[config.mk]
export PLATFORM = ihp-sg13g2
export DESIGN_NAME = ule_arbiter
export DESIGN_NICKNAME = d
export VERILOG_FILES = /design/src/rtl/ule_pkg.sv /design/src/rtl/ule_core.sv /design/src/rtl/ule_arbiter.sv
export SDC_FILE = /design/constraint.sdc
export NUM_CORES = 1
export LEC_CHECK = 0
export BUFFER_PORTS_ARGS = -buffer_cell sg13g2_buf_2
export CAP_MARGIN = 5
export CORE_UTILIZATION = 53
export DETAILED_ROUTE_END_ITERATION = 12
export PLACE_DENSITY = 0.91
export RECOVER_POWER = 50
export SYNTH_ARGS = -nofsm -noshare
export SYNTH_HDL_FRONTEND = slang
export SYNTH_SLANG_ARGS = --single-unit
[constraint.sdc]
create_clock -name clk -period 2.9 [get_ports clk]
set_input_delay 0.29 -clock clk [delete_from_list [all_inputs] [get_ports clk]]
set_output_delay 0.29 -clock clk [all_outputs]
set_load 0.01 [all_outputs]
[src/rtl/ule_pkg.sv]
// Shared constants for the ULE arbiter: state encoding, default sizes, width helper.
package ule_pkg;

   localparam int unsigned N_DEF     = 4;
   localparam int unsigned WIDTH_DEF = 8;

   // FSM encoding; 2'b11 is illegal and recovers to IDLE
   localparam logic [1:0] IDLE = 2'b00;
   localparam logic [1:0] EXEC = 2'b01;
   localparam logic [1:0] DONE = 2'b10;

   // Ceiling log2, used to size the requester ID
   function automatic int unsigned clog2(input int unsigned v);
      int unsigned r;
      r = 0;
      for (int unsigned i = 0; i < 32; i++) begin
         if ((64'(1) << i) < 64'(v)) r = i + 1;
      end
      return r;
   endfunction

endpackage

[src/rtl/ule_core.sv]
// Unsigned A <= B compare: carry-out of B + ~A + 1, sum bits never formed.
module ule_core
   import ule_pkg::*;
#(
   parameter int unsigned WIDTH = WIDTH_DEF
) (
   input  logic [WIDTH-1:0] ra,
   input  logic [WIDTH-1:0] rb,
   output logic             le_c
);

   logic c;

   // Ripple carry through the inverted-A adder; only the final carry is kept
   always_comb begin
      c = 1'b1;
      for (int unsigned i = 0; i < WIDTH; i++) begin
         c = (rb[i] & ~ra[i]) | (c & (rb[i] ^ ~ra[i]));
      end
      le_c = c;
   end

endmodule

[src/rtl/ule_arbiter.sv]
// Round-robin scheduler sharing one ule_core comparator between N requesters.
module ule_arbiter
   import ule_pkg::*;
#(
   parameter  int unsigned N     = N_DEF,
   parameter  int unsigned WIDTH = WIDTH_DEF,
   localparam int unsigned IDW   = clog2(N)
) (
   input  logic               clk,
   input  logic               resetn,
   input  logic [N-1:0]       req,
   input  logic [N*WIDTH-1:0] a,
   input  logic [N*WIDTH-1:0] b,
   output logic [N-1:0]       gnt,
   output logic               valid,
   input  logic               rdy,
   output logic [IDW-1:0]     id,
   output logic               le,
   output logic               busy
);

   logic [1:0]       state_q, state_d;
   logic [IDW-1:0]   ptr_q;
   logic [IDW-1:0]   sel;
   logic [IDW-1:0]   cand;
   logic             any_req;
   logic             grant;
   logic [WIDTH-1:0] ra_q, rb_q;
   logic [IDW-1:0]   rid_q;
   logic [IDW-1:0]   id_q;
   logic             le_q;
   logic             le_c;

   // Rotating priority: first set request at or above ptr_q, wrapping
   always_comb begin
      sel     = '0;
      cand    = '0;
      any_req = 1'b0;
      for (int unsigned k = 0; k < N; k++) begin
         cand = ptr_q + IDW'(k);
         if (!any_req && req[cand]) begin
            any_req = 1'b1;
            sel     = cand;
         end
      end
   end

   // Next state and grant pulse; grant only out of reset and in IDLE
   always_comb begin
      state_d = state_q;
      gnt     = '0;
      grant   = 1'b0;
      case (state_q)
         IDLE: begin
            if (any_req && resetn) begin
               gnt[sel] = 1'b1;
               grant    = 1'b1;
               state_d  = EXEC;
            end
         end
         EXEC:    state_d = DONE;
         DONE:    if (rdy) state_d = IDLE;
         default: state_d = IDLE;
      endcase
   end

   // State register
   always_ff @(posedge clk or negedge resetn) begin
      if (!resetn) state_q <= IDLE;
      else         state_q <= state_d;
   end

   // Capture granted operands, tag and advance the round-robin pointer
   always_ff @(posedge clk or negedge resetn) begin
      if (!resetn) begin
         ptr_q <= '0;
         ra_q  <= '0;
         rb_q  <= '0;
         rid_q <= '0;
      end else if (grant) begin
         ptr_q <= sel + IDW'(1);
         ra_q  <= a[32'(sel)*WIDTH +: WIDTH];
         rb_q  <= b[32'(sel)*WIDTH +: WIDTH];
         rid_q <= sel;
      end
   end

   ule_core #(.WIDTH(WIDTH)) u_core (
      .ra   (ra_q),
      .rb   (rb_q),
      .le_c (le_c)
   );

   // Result registers update only when leaving EXEC, then hold
   always_ff @(posedge clk or negedge resetn) begin
      if (!resetn) begin
         id_q <= '0;
         le_q <= 1'b0;
      end else if (state_q == EXEC) begin
         id_q <= rid_q;
         le_q <= le_c;
      end
   end

   assign id    = id_q;
   assign le    = le_q;
   assign valid = (state_q == DONE);
   assign busy  = (state_q != IDLE);

endmodule

==> results.sh, run 1 <==
export IMPL_dr_first_iter_drc_count=82
export IMPL_yosysTopAreaCellShare_pct=40.5
export IMPL_ys_ff_latch=25
export IMPL_start_kind="register"
export IMPL_worstSetupEndpointType="output port"
export IMPL_fin_util_pct=69.4
export IMPL_grt_pass1_wl_um=10600
export IMPL_yosys_top_cells_area="dfrbpq_1 (40%), mux2_1 (15%), a22oi_1 (6.5%), nand2b_1 (5.7%), nor2b_1 (4.2%)"
export IMPL_hp_class="register to register"
export IMPL_metal2Wirelength_um=3620
export IMPL_worstSkewPairLatency_ps=190
export IMPL_hold_viol_final=0
export IMPL_worst_pin_slew_ps=520
export IMPL_power_density_nw_per_um2=390
export IMPL_cts_htree_levels=2
export IMPL_slew_violations=0
export IMPL_path_cells="nor2b_2 > a21oi_1 > a221oi_1 > buf_2 > buf_2 > nor2b_1 > buf_2"
export IMPL_maxSlewHeadroom_pct=79.3
export IMPL_cts_sinks=25
export IMPL_ys_flop_type="dfrbpq_1"
export IMPL_drt_pass1_iterations=4
export IMPL_crit_type="register to output port"
export IMPL_highest_layer="Metal4"
export IMPL_fmax_ghz=0.539
export IMPL_syn_inst=184
export IMPL_synth_commonest_cells="dfrbpq_1 (25), mux2_1 (25), nand2b_1 (19)"
export IMPL_synth_distinct_cells=27
export IMPL_crit_start="ptr_q[0]"
export IMPL_grt_max_degree=9
export IMPL_route_detailed_drc=0
export IMPL_crit_fanout=8
export IMPL_die_height_um=111
export IMPL_drv_cap=0
export IMPL_grt_pass1_vias=1678
export IMPL_crit_slowest_cell="a221oi_1"
export IMPL_syn_to_final_growth_pct=23.4
export IMPL_antenna_found_initial=0
export IMPL_drive_gt1_share_pct=31.0
export IMPL_vias=1535
export IMPL_clk_pin_slew_worst_paths_ps=50
export IMPL_die_area_um2=12200
export IMPL_antenna_cells=0
export IMPL_ctsResizeCount=0
export IMPL_totalWireLength_um=6560
export IMPL_timing_final_crit_share_pct=63.9
export IMPL_ir_worst_vdd_mv=5.87
export IMPL_portBuffers=79
export IMPL_cpLargestDelayFamily="compound AO/OA/AOI/OAI gates"
export IMPL_postCtsHoldBufs=0
export IMPL_nWellTaps=0
export IMPL_start_util_pct=56.3
export IMPL_routedWlPerCell_um=23.7
export IMPL_clockBufferDepth=2
export IMPL_dr_wl_metal4_um=189
export IMPL_grt_setup_unrepaired="false"
export IMPL_drv_fanout=0
export IMPL_die_w_um=111
export IMPL_dp_hpwl_um=5540
export IMPL_cts_setup_buffers=0
export IMPL_cp_required_ps=2610
export IMPL_holdCritStartpoint="id[0]"
export IMPL_reg2reg_from="ptr_q[0]"
export IMPL_grt_overflow=0
export IMPL_path_buf_inv=3
export IMPL_ys_seq_area_share_pct=40.5
export IMPL_p_leak_uw=0.125
export IMPL_status="completed"
export IMPL_fin_setup_tns_ps=0
export IMPL_avgViaCountPerCell=5.54
export IMPL_cp_common_cell="buf_2"
export IMPL_ant_nets=0
export IMPL_synth_top_cell_by_area="dfrbpq_1"
export IMPL_fin_skew_ps=3.38
export IMPL_core_um2=5380
export IMPL_synth_nets=255
export IMPL_avgSynthCellArea_um2=16.4
export IMPL_grt_usage_pct=7.63
export IMPL_nets=347
export IMPL_cts_made_buffers=5
export IMPL_slowest_delay_ps=460
export IMPL_finalCriticalPeriod_ps=1850
export IMPL_cts_root_buf="buf_4"
export IMPL_yosys_warnings=1
export IMPL_wl_metal3_um=2760
export IMPL_rows=19
export IMPL_arrival_ps=1560
export IMPL_io_pins=80
export IMPL_n_fill_cell=276
export IMPL_whs_ps=292
export IMPL_syn_area_um2=3030
export IMPL_cts_tree="done"
export IMPL_gp_congestion=0.588
export IMPL_finalSetupViolations=0
-- path summary, 6_finish.rpt --
kind                            end  slack (ps)  depth (start not counted)
max                          gnt[0]        1050                          7
min                           id[0]         290                          2
max reg2reg                 rb_q[3]        1220                          8
min reg2reg                   id[0]         290                          2
max in group asynchronous   ra_q[3]        2030                          3
min in group asynchronous  ptr_q[1]         380                          1
-- stage by stage --
step                total power, uW  std cells  setup slack [ps]  cell area (um^2)
CTS                            1470        277              1040              3740
finish                         1460        277              1050              3730
detailed placement             1330        269              1190              3650
global route                   1550        277               898              3730
floorplan                      1240        184              1600              3030
global placement               1310        269              1290              3650
-- state kept, by name, summed over array words and instances (netlist names) --
signal / flops
le: 1
state_q: 2
rid_q: 2
id: 2
ptr_q: 2
ra_q: 8
rb_q: 8
-- cell usage in the layout (no fill, tap or decap), types with 2 or more instances in the layout --
cell type / Yosys / routed
buf_2: 3 / 77
mux2_1: 25 / 25
dfrbpq_1: 25 / 25
nand2b_1: 19 / 19
a22oi_1: 18 / 18
buf_1: 1 / 18
nand2_1: 16 / 16
inv_1: 11 / 14
nor2b_1: 14 / 14
o21ai_1: 14 / 14
a21oi_1: 9 / 9
nor2_1: 5 / 5
buf_4: 1 / 5
a221oi_1: 4 / 4
and2_1: 3 / 3
and4_1: 2 / 2
-- cells by family after synthesis --
group	share of synthesized area [%]
AND/OR/NAND/NOR	19.4
XOR/XNOR	0.480
multiplexers	15.0
flip-flops	40.5
AO/OA/AOI/OAI	15.7
buffers and inverters	8.93
-- worst min-delay path, cell delays in order (launching register included) --
cell	delay (ps)
dfrbpq_1	180
nand2_1	40
o21ai_1	40
-- power by group --
group	switching [uW]	total (uW)	internal (uW)
registers	67.5	753	685
logic	267	568	301
clock network	70.7	138	66.8
-- cell type report --
class / instances / area, um^2 / area share (%)
sequential: 25 / 1220 / 32.8
inverter: 11 / 59.9 / 1.60
timing repair buffer: 95 / 829 / 22.2
clock inverter: 3 / 16.3 / 0.437
clock buffer: 5 / 72.6 / 1.94
multi-input combinational: 138 / 1530 / 41.0
-- routing by layer --
metal | vias to the layer above | global-route usage, %
Metal1 | 847 | -
Metal2 | 652 | 20.2
Metal3 | 36 | 11.5
Metal4 | 0 | 0
Metal5 | - | 0
(Power assumes the default switching activity.)
==> inputs of run 2 (changes only) <==
- CORE_UTILIZATION: 53 -> 50
- PLACE_DENSITY: 0.91 -> 0.86
- clock period: 2.9 -> 1.75 ns (I/O delays scaled with it)
==> results.sh, run 2 (synthesis gave the netlist of run 1 again) <==
export IMPL_worstSetupEndpointType="output port"
export IMPL_crit_end="gnt[0]"
export IMPL_drv_cap=0
export IMPL_power_density_nw_per_um2=648
export IMPL_cp_required_ps=1570
export IMPL_drt_pass1_iterations=4
export IMPL_fin_util_pct=64.3
export IMPL_dp_hpwl_um=5580
export IMPL_finalPower_uw=2430
export IMPL_layout_commonest_cell="buf_2"
export IMPL_start_kind="register"
export IMPL_r2r_end="ra_q[0]"
export IMPL_pwr_share_clk_pct=9.5
export IMPL_post_dp_cell_area_um2=3680
export IMPL_die_area_um2=12700
export IMPL_p_leak_uw=0.152
export IMPL_drive_gt1_share_pct=29.9
export IMPL_route_detailed_drc=0
export IMPL_grt_pass1_vias=1674
export IMPL_status="completed"
export IMPL_dr_first_iter_drc_count=81
export IMPL_crit_start="ptr_q[0]"
export IMPL_nets=351
export IMPL_cts_htree_levels=2
export IMPL_portBuffers=79
export IMPL_grt_pass1_wl_um=10500
export IMPL_arrival_ps=1410
export IMPL_gp_congestion=0.547
export IMPL_fin_cells=281
export IMPL_ir_worst_vdd_mv=12.5
export IMPL_io_pins=80
export IMPL_worstSkewPairLatency_ps=190
export IMPL_maxSlewHeadroom_pct=91.1
export IMPL_path_cells="nor2b_2 > a21oi_1 > a221oi_1 > buf_1 > buf_1 > buf_1 > nor2b_1 > buf_2"
export IMPL_fin_skew_ps=3.27
export IMPL_clk_pin_slew_worst_paths_ps=50
export IMPL_hold_viol_final=0
export IMPL_crit_fanout=7
export IMPL_vias=1542
export IMPL_slowest_delay_ps=210
export IMPL_reg2reg_setup_slack_ps=340
export IMPL_finalCriticalPeriod_ps=1590
export IMPL_syn_to_final_growth_pct=24.2
export IMPL_cts_made_buffers=5
export IMPL_drv_fanout=0
export IMPL_switching_power_uw=686
export IMPL_postCtsHoldBufs=0
export IMPL_ctsResizeCount=0
export IMPL_final_area_um2=3760
export IMPL_antenna_cells=0
export IMPL_reg2reg_from="ptr_q[0]"
export IMPL_grt_setup_unrepaired="false"
export IMPL_avgViaCountPerCell=5.49
export IMPL_slew_violations=0
export IMPL_cts_tree="done"
export IMPL_nWellTaps=0
export IMPL_clockBufferDepth=2
export IMPL_cts_setup_buffers=0
export IMPL_grt_usage_pct=7.40
export IMPL_worst_pin_slew_ps=223
export IMPL_die_w_um=113
export IMPL_cts_sinks=25
export IMPL_fin_setup_tns_ps=0
export IMPL_cp_common_cell="buf_1"
export IMPL_reg_largest_list="ra_q: 8 flops, rb_q: 8 flops"
export IMPL_mostFrequentLayoutCells="buf_2 (75), mux2_1 (25), dfrbpq_1 (25), buf_1 (24), nand2b_1 (19)"
export IMPL_worst_r2r_cell_count=8
export IMPL_timing_final_crit_share_pct=90.7
export IMPL_antenna_found_initial=0
export IMPL_hp_class="input port to register"
export IMPL_routedWlPerCell_um=23.7
export IMPL_fmax_ghz=0.630
export IMPL_totalWireLength_um=6650
export IMPL_combPwrFrac_pct=39.4
export IMPL_rows=20
export IMPL_grt_max_degree=9
export IMPL_p_int_uw=1750
export IMPL_ant_nets=0
export IMPL_die_height_um=113
export IMPL_placed_cells=273
export IMPL_cts_root_buf="buf_4"
export IMPL_start_util_pct=51.8
export IMPL_p_seq_share_pct=51.1
export IMPL_crit_slowest_cell="dfrbpq_1"
export IMPL_crit_type="register to output port"
export IMPL_sw_frac_of_total_pct=28.2
export IMPL_grt_overflow=0
export IMPL_finalSetupViolations=0
export IMPL_core_um2=5840
-- run 2: cell count changes in the layout (fill, tap and decap cells not counted) --
cell / previous run / this run
buf_2: 77 / 75
buf_1: 18 / 24
-- run 2: area by class of cell --
class | count | area (um^2)
Fill cell | 320 | 2080
Multi-Input combinational cell | 138 | 1530
Sequential cell | 25 | 1220
Timing Repair Buffer | 99 | 855
Clock buffer | 5 | 72.6
Inverter | 11 | 59.9
Clock inverter | 3 | 16.3
-- run 2: critical path, delay by kind of cell, from the launching register on --
| family | cells | cell delay, ps |
|---|---|---|
| AO/OA/AOI/OAI | 2 | 220 |
| flip-flops | 1 | 210 |
| buffers and inverters | 4 | 610 |
| AND/OR/NAND/NOR | 2 | 180 |
-- run 2: worst min path at each step --
stage / from / to / cells after the start
2_1_floorplan: resetn / id[0] / 0
3_3_place_gp: id[1] / id[1] / 2
3_5_place_dp: id[0] / id[0] / 2
4_1_cts: b[30] / rb_q[6] / 3
5_1_grt: b[30] / rb_q[6] / 3
6_report: rdy / state_q[1] / 3
-- run 2: per-layer routing --
layer,up-vias,track usage (%),part of all wire (%),wire [um]
Metal5,-,0,0,0
Metal4,0,0.153,1.5,100
Metal3,20,11.4,42,2790
Metal2,658,19.1,57,3760
Metal1,864,-,-,-
-- run 2: per-stage QoR --
| stage | hold WS [ps] | setup WS [ps] |
|---|---|---|
| finish | 192 | 164 |
| global route | 178 | 12.5 |
| detailed placement | 278 | 354 |
| CTS | 185 | 142 |
| floorplan | 272 | 612 |
| global placement | 271 | 404 |
-- run 2: power by group through the flow --
stage               sequential, uW  clock (uW)  combinational [uW]
floorplan                     1230           0                 821
global placement              1250           0                 934
detailed placement            1250           0                 959
CTS                           1240         236                 965
global route                  1270         258                1070
finish                        1240         230                 960
==> inputs of run 3 (changes only) <==
- MAX_ROUTING_LAYER: default -> Metal4
==> results.sh, run 3 (synthesis gave the netlist of run 1 again) <==
export IMPL_status="completed"
export IMPL_grt_pass1_wl_um=10500
export IMPL_syn_to_final_growth_pct=24.2
export IMPL_drt_pass1_iterations=4
export IMPL_gp_congestion=0.682
export IMPL_drv_fanout=0
export IMPL_cts_made_buffers=5
export IMPL_whs_ps=191
export IMPL_metal2Wirelength_um=3730
export IMPL_maxSlewHeadroom_pct=90.9
export IMPL_routedWlPerCell_um=23.6
export IMPL_drv_cap=0
export IMPL_ant_nets=0
export IMPL_power_density_nw_per_um2=648
export IMPL_timing_final_crit_share_pct=91.7
export IMPL_nets=351
export IMPL_dr_wl_metal4_um=92
export IMPL_rows=20
export IMPL_vias=1548
export IMPL_cts_tree="done"
export IMPL_grt_overflow=0
export IMPL_grt_usage_pct=10.3
export IMPL_grt_max_degree=9
export IMPL_mostFrequentLayoutCells="buf_2 (75), mux2_1 (25), dfrbpq_1 (25), buf_1 (24), nand2b_1 (19)"
export IMPL_grt_setup_unrepaired="false"
export IMPL_layout_commonest_cell="buf_2"
export IMPL_nWellTaps=0
export IMPL_hold_viol_final=0
export IMPL_crit_fanout=7
export IMPL_avgViaCountPerCell=5.51
export IMPL_die_area_um2=12700
export IMPL_reg_largest_list="ra_q: 8 flops, rb_q: 8 flops"
export IMPL_arrival_ps=1430
export IMPL_slew_violations=0
export IMPL_route_detailed_drc=0
export IMPL_io_pins=80
export IMPL_wl_metal3_um=2810
export IMPL_dr_first_iter_drc_count=65
export IMPL_worstSkewPairLatency_ps=190
export IMPL_n_fill_cell=320
export IMPL_clockBufferDepth=2
export IMPL_cts_root_buf="buf_4"
export IMPL_grt_pass1_vias=1696
export IMPL_fin_skew_ps=5.09
export IMPL_totalWireLength_um=6630
export IMPL_cts_setup_buffers=0
export IMPL_ir_worst_vdd_mv=12.6
export IMPL_die_w_um=113
export IMPL_p_leak_uw=0.152
export IMPL_cts_sinks=25
export IMPL_cts_htree_levels=2
export IMPL_die_height_um=113
export IMPL_portBuffers=79
export IMPL_drive_gt1_share_pct=29.9
export IMPL_clk_pin_slew_worst_paths_ps=50
export IMPL_core_um2=5840
export IMPL_postCtsHoldBufs=0
export IMPL_hp_class="input port to register"
export IMPL_start_kind="register"
export IMPL_worst_pin_slew_ps=227
export IMPL_fin_setup_tns_ps=0
export IMPL_finalSetupViolations=0
export IMPL_antenna_found_initial=0
export IMPL_ctsResizeCount=0
export IMPL_start_util_pct=51.8
export IMPL_finalCriticalPeriod_ps=1600
export IMPL_dp_hpwl_um=5580
export IMPL_crit_type="register to output port"
export IMPL_worstSetupEndpointType="output port"
export IMPL_antenna_cells=0
export IMPL_fmax_ghz=0.623
export IMPL_cp_required_ps=1570
-- run 3: worst paths after layout --
| path | from | endpoint | slack [ps] | cells past startpoint |
|---|---|---|---|---|
| min in group asynchronous | resetn | ptr_q[1] | 330 | 1 |
| hold / removal | rdy | state_q[1] | 190 | 3 |
| max in group asynchronous | resetn | rb_q[1] | 930 | 3 |
| hold reg to reg | id[1] | id[1] | 290 | 2 |
| setup / recovery | ptr_q[0] | gnt[0] | 150 | 8 |
| setup reg to reg | ptr_q[0] | ra_q[0] | 330 | 8 |
-- run 3: through the flow --
step | util [%] | setup slack (ps) | instances | area [um^2] | power (uW)
global placement | 63.0 | 404 | 273 | 3680 | 2180
floorplan | - | 612 | 184 | 3030 | 2050
CTS | 64.5 | 142 | 281 | 3770 | 2440
detailed placement | 63.0 | 354 | 273 | 3680 | 2210
finish | 64.3 | 146 | 281 | 3760 | 2440
global route | 64.3 | 12.4 | 281 | 3760 | 2600
-- run 3: metal layers --
metal / GRT usage (%) / up-vias / share of wire [%]
Metal5: - / - / 0
Metal4: 0.267 / 0 / 1.4
Metal3: 11.4 / 21 / 42
Metal2: 18.9 / 666 / 56
Metal1: - / 861 / -
-- run 3: layout make-up --
type	count	area, um^2	share of cell area, %
Clock inverter	3	16.3	0.434
Multi-Input combinational cell	138	1530	40.7
Inverter	11	59.9	1.59
Sequential cell	25	1220	32.6
Timing Repair Buffer	99	855	22.7
Clock buffer	5	72.6	1.93
-- run 3: where the power goes --
part | internal (uW) | switching, uW
registers | 1140 | 110
clock network | 111 | 121
logic | 503 | 458
-- run 3: critical path, stage by stage (launching register included) --
cell and delay [ps]:
dfrbpq_1 210, nor2b_2 120, a21oi_1 50, a221oi_1 170, buf_1 180, buf_1 210, buf_1 160, nor2b_1 60
buf_2 80
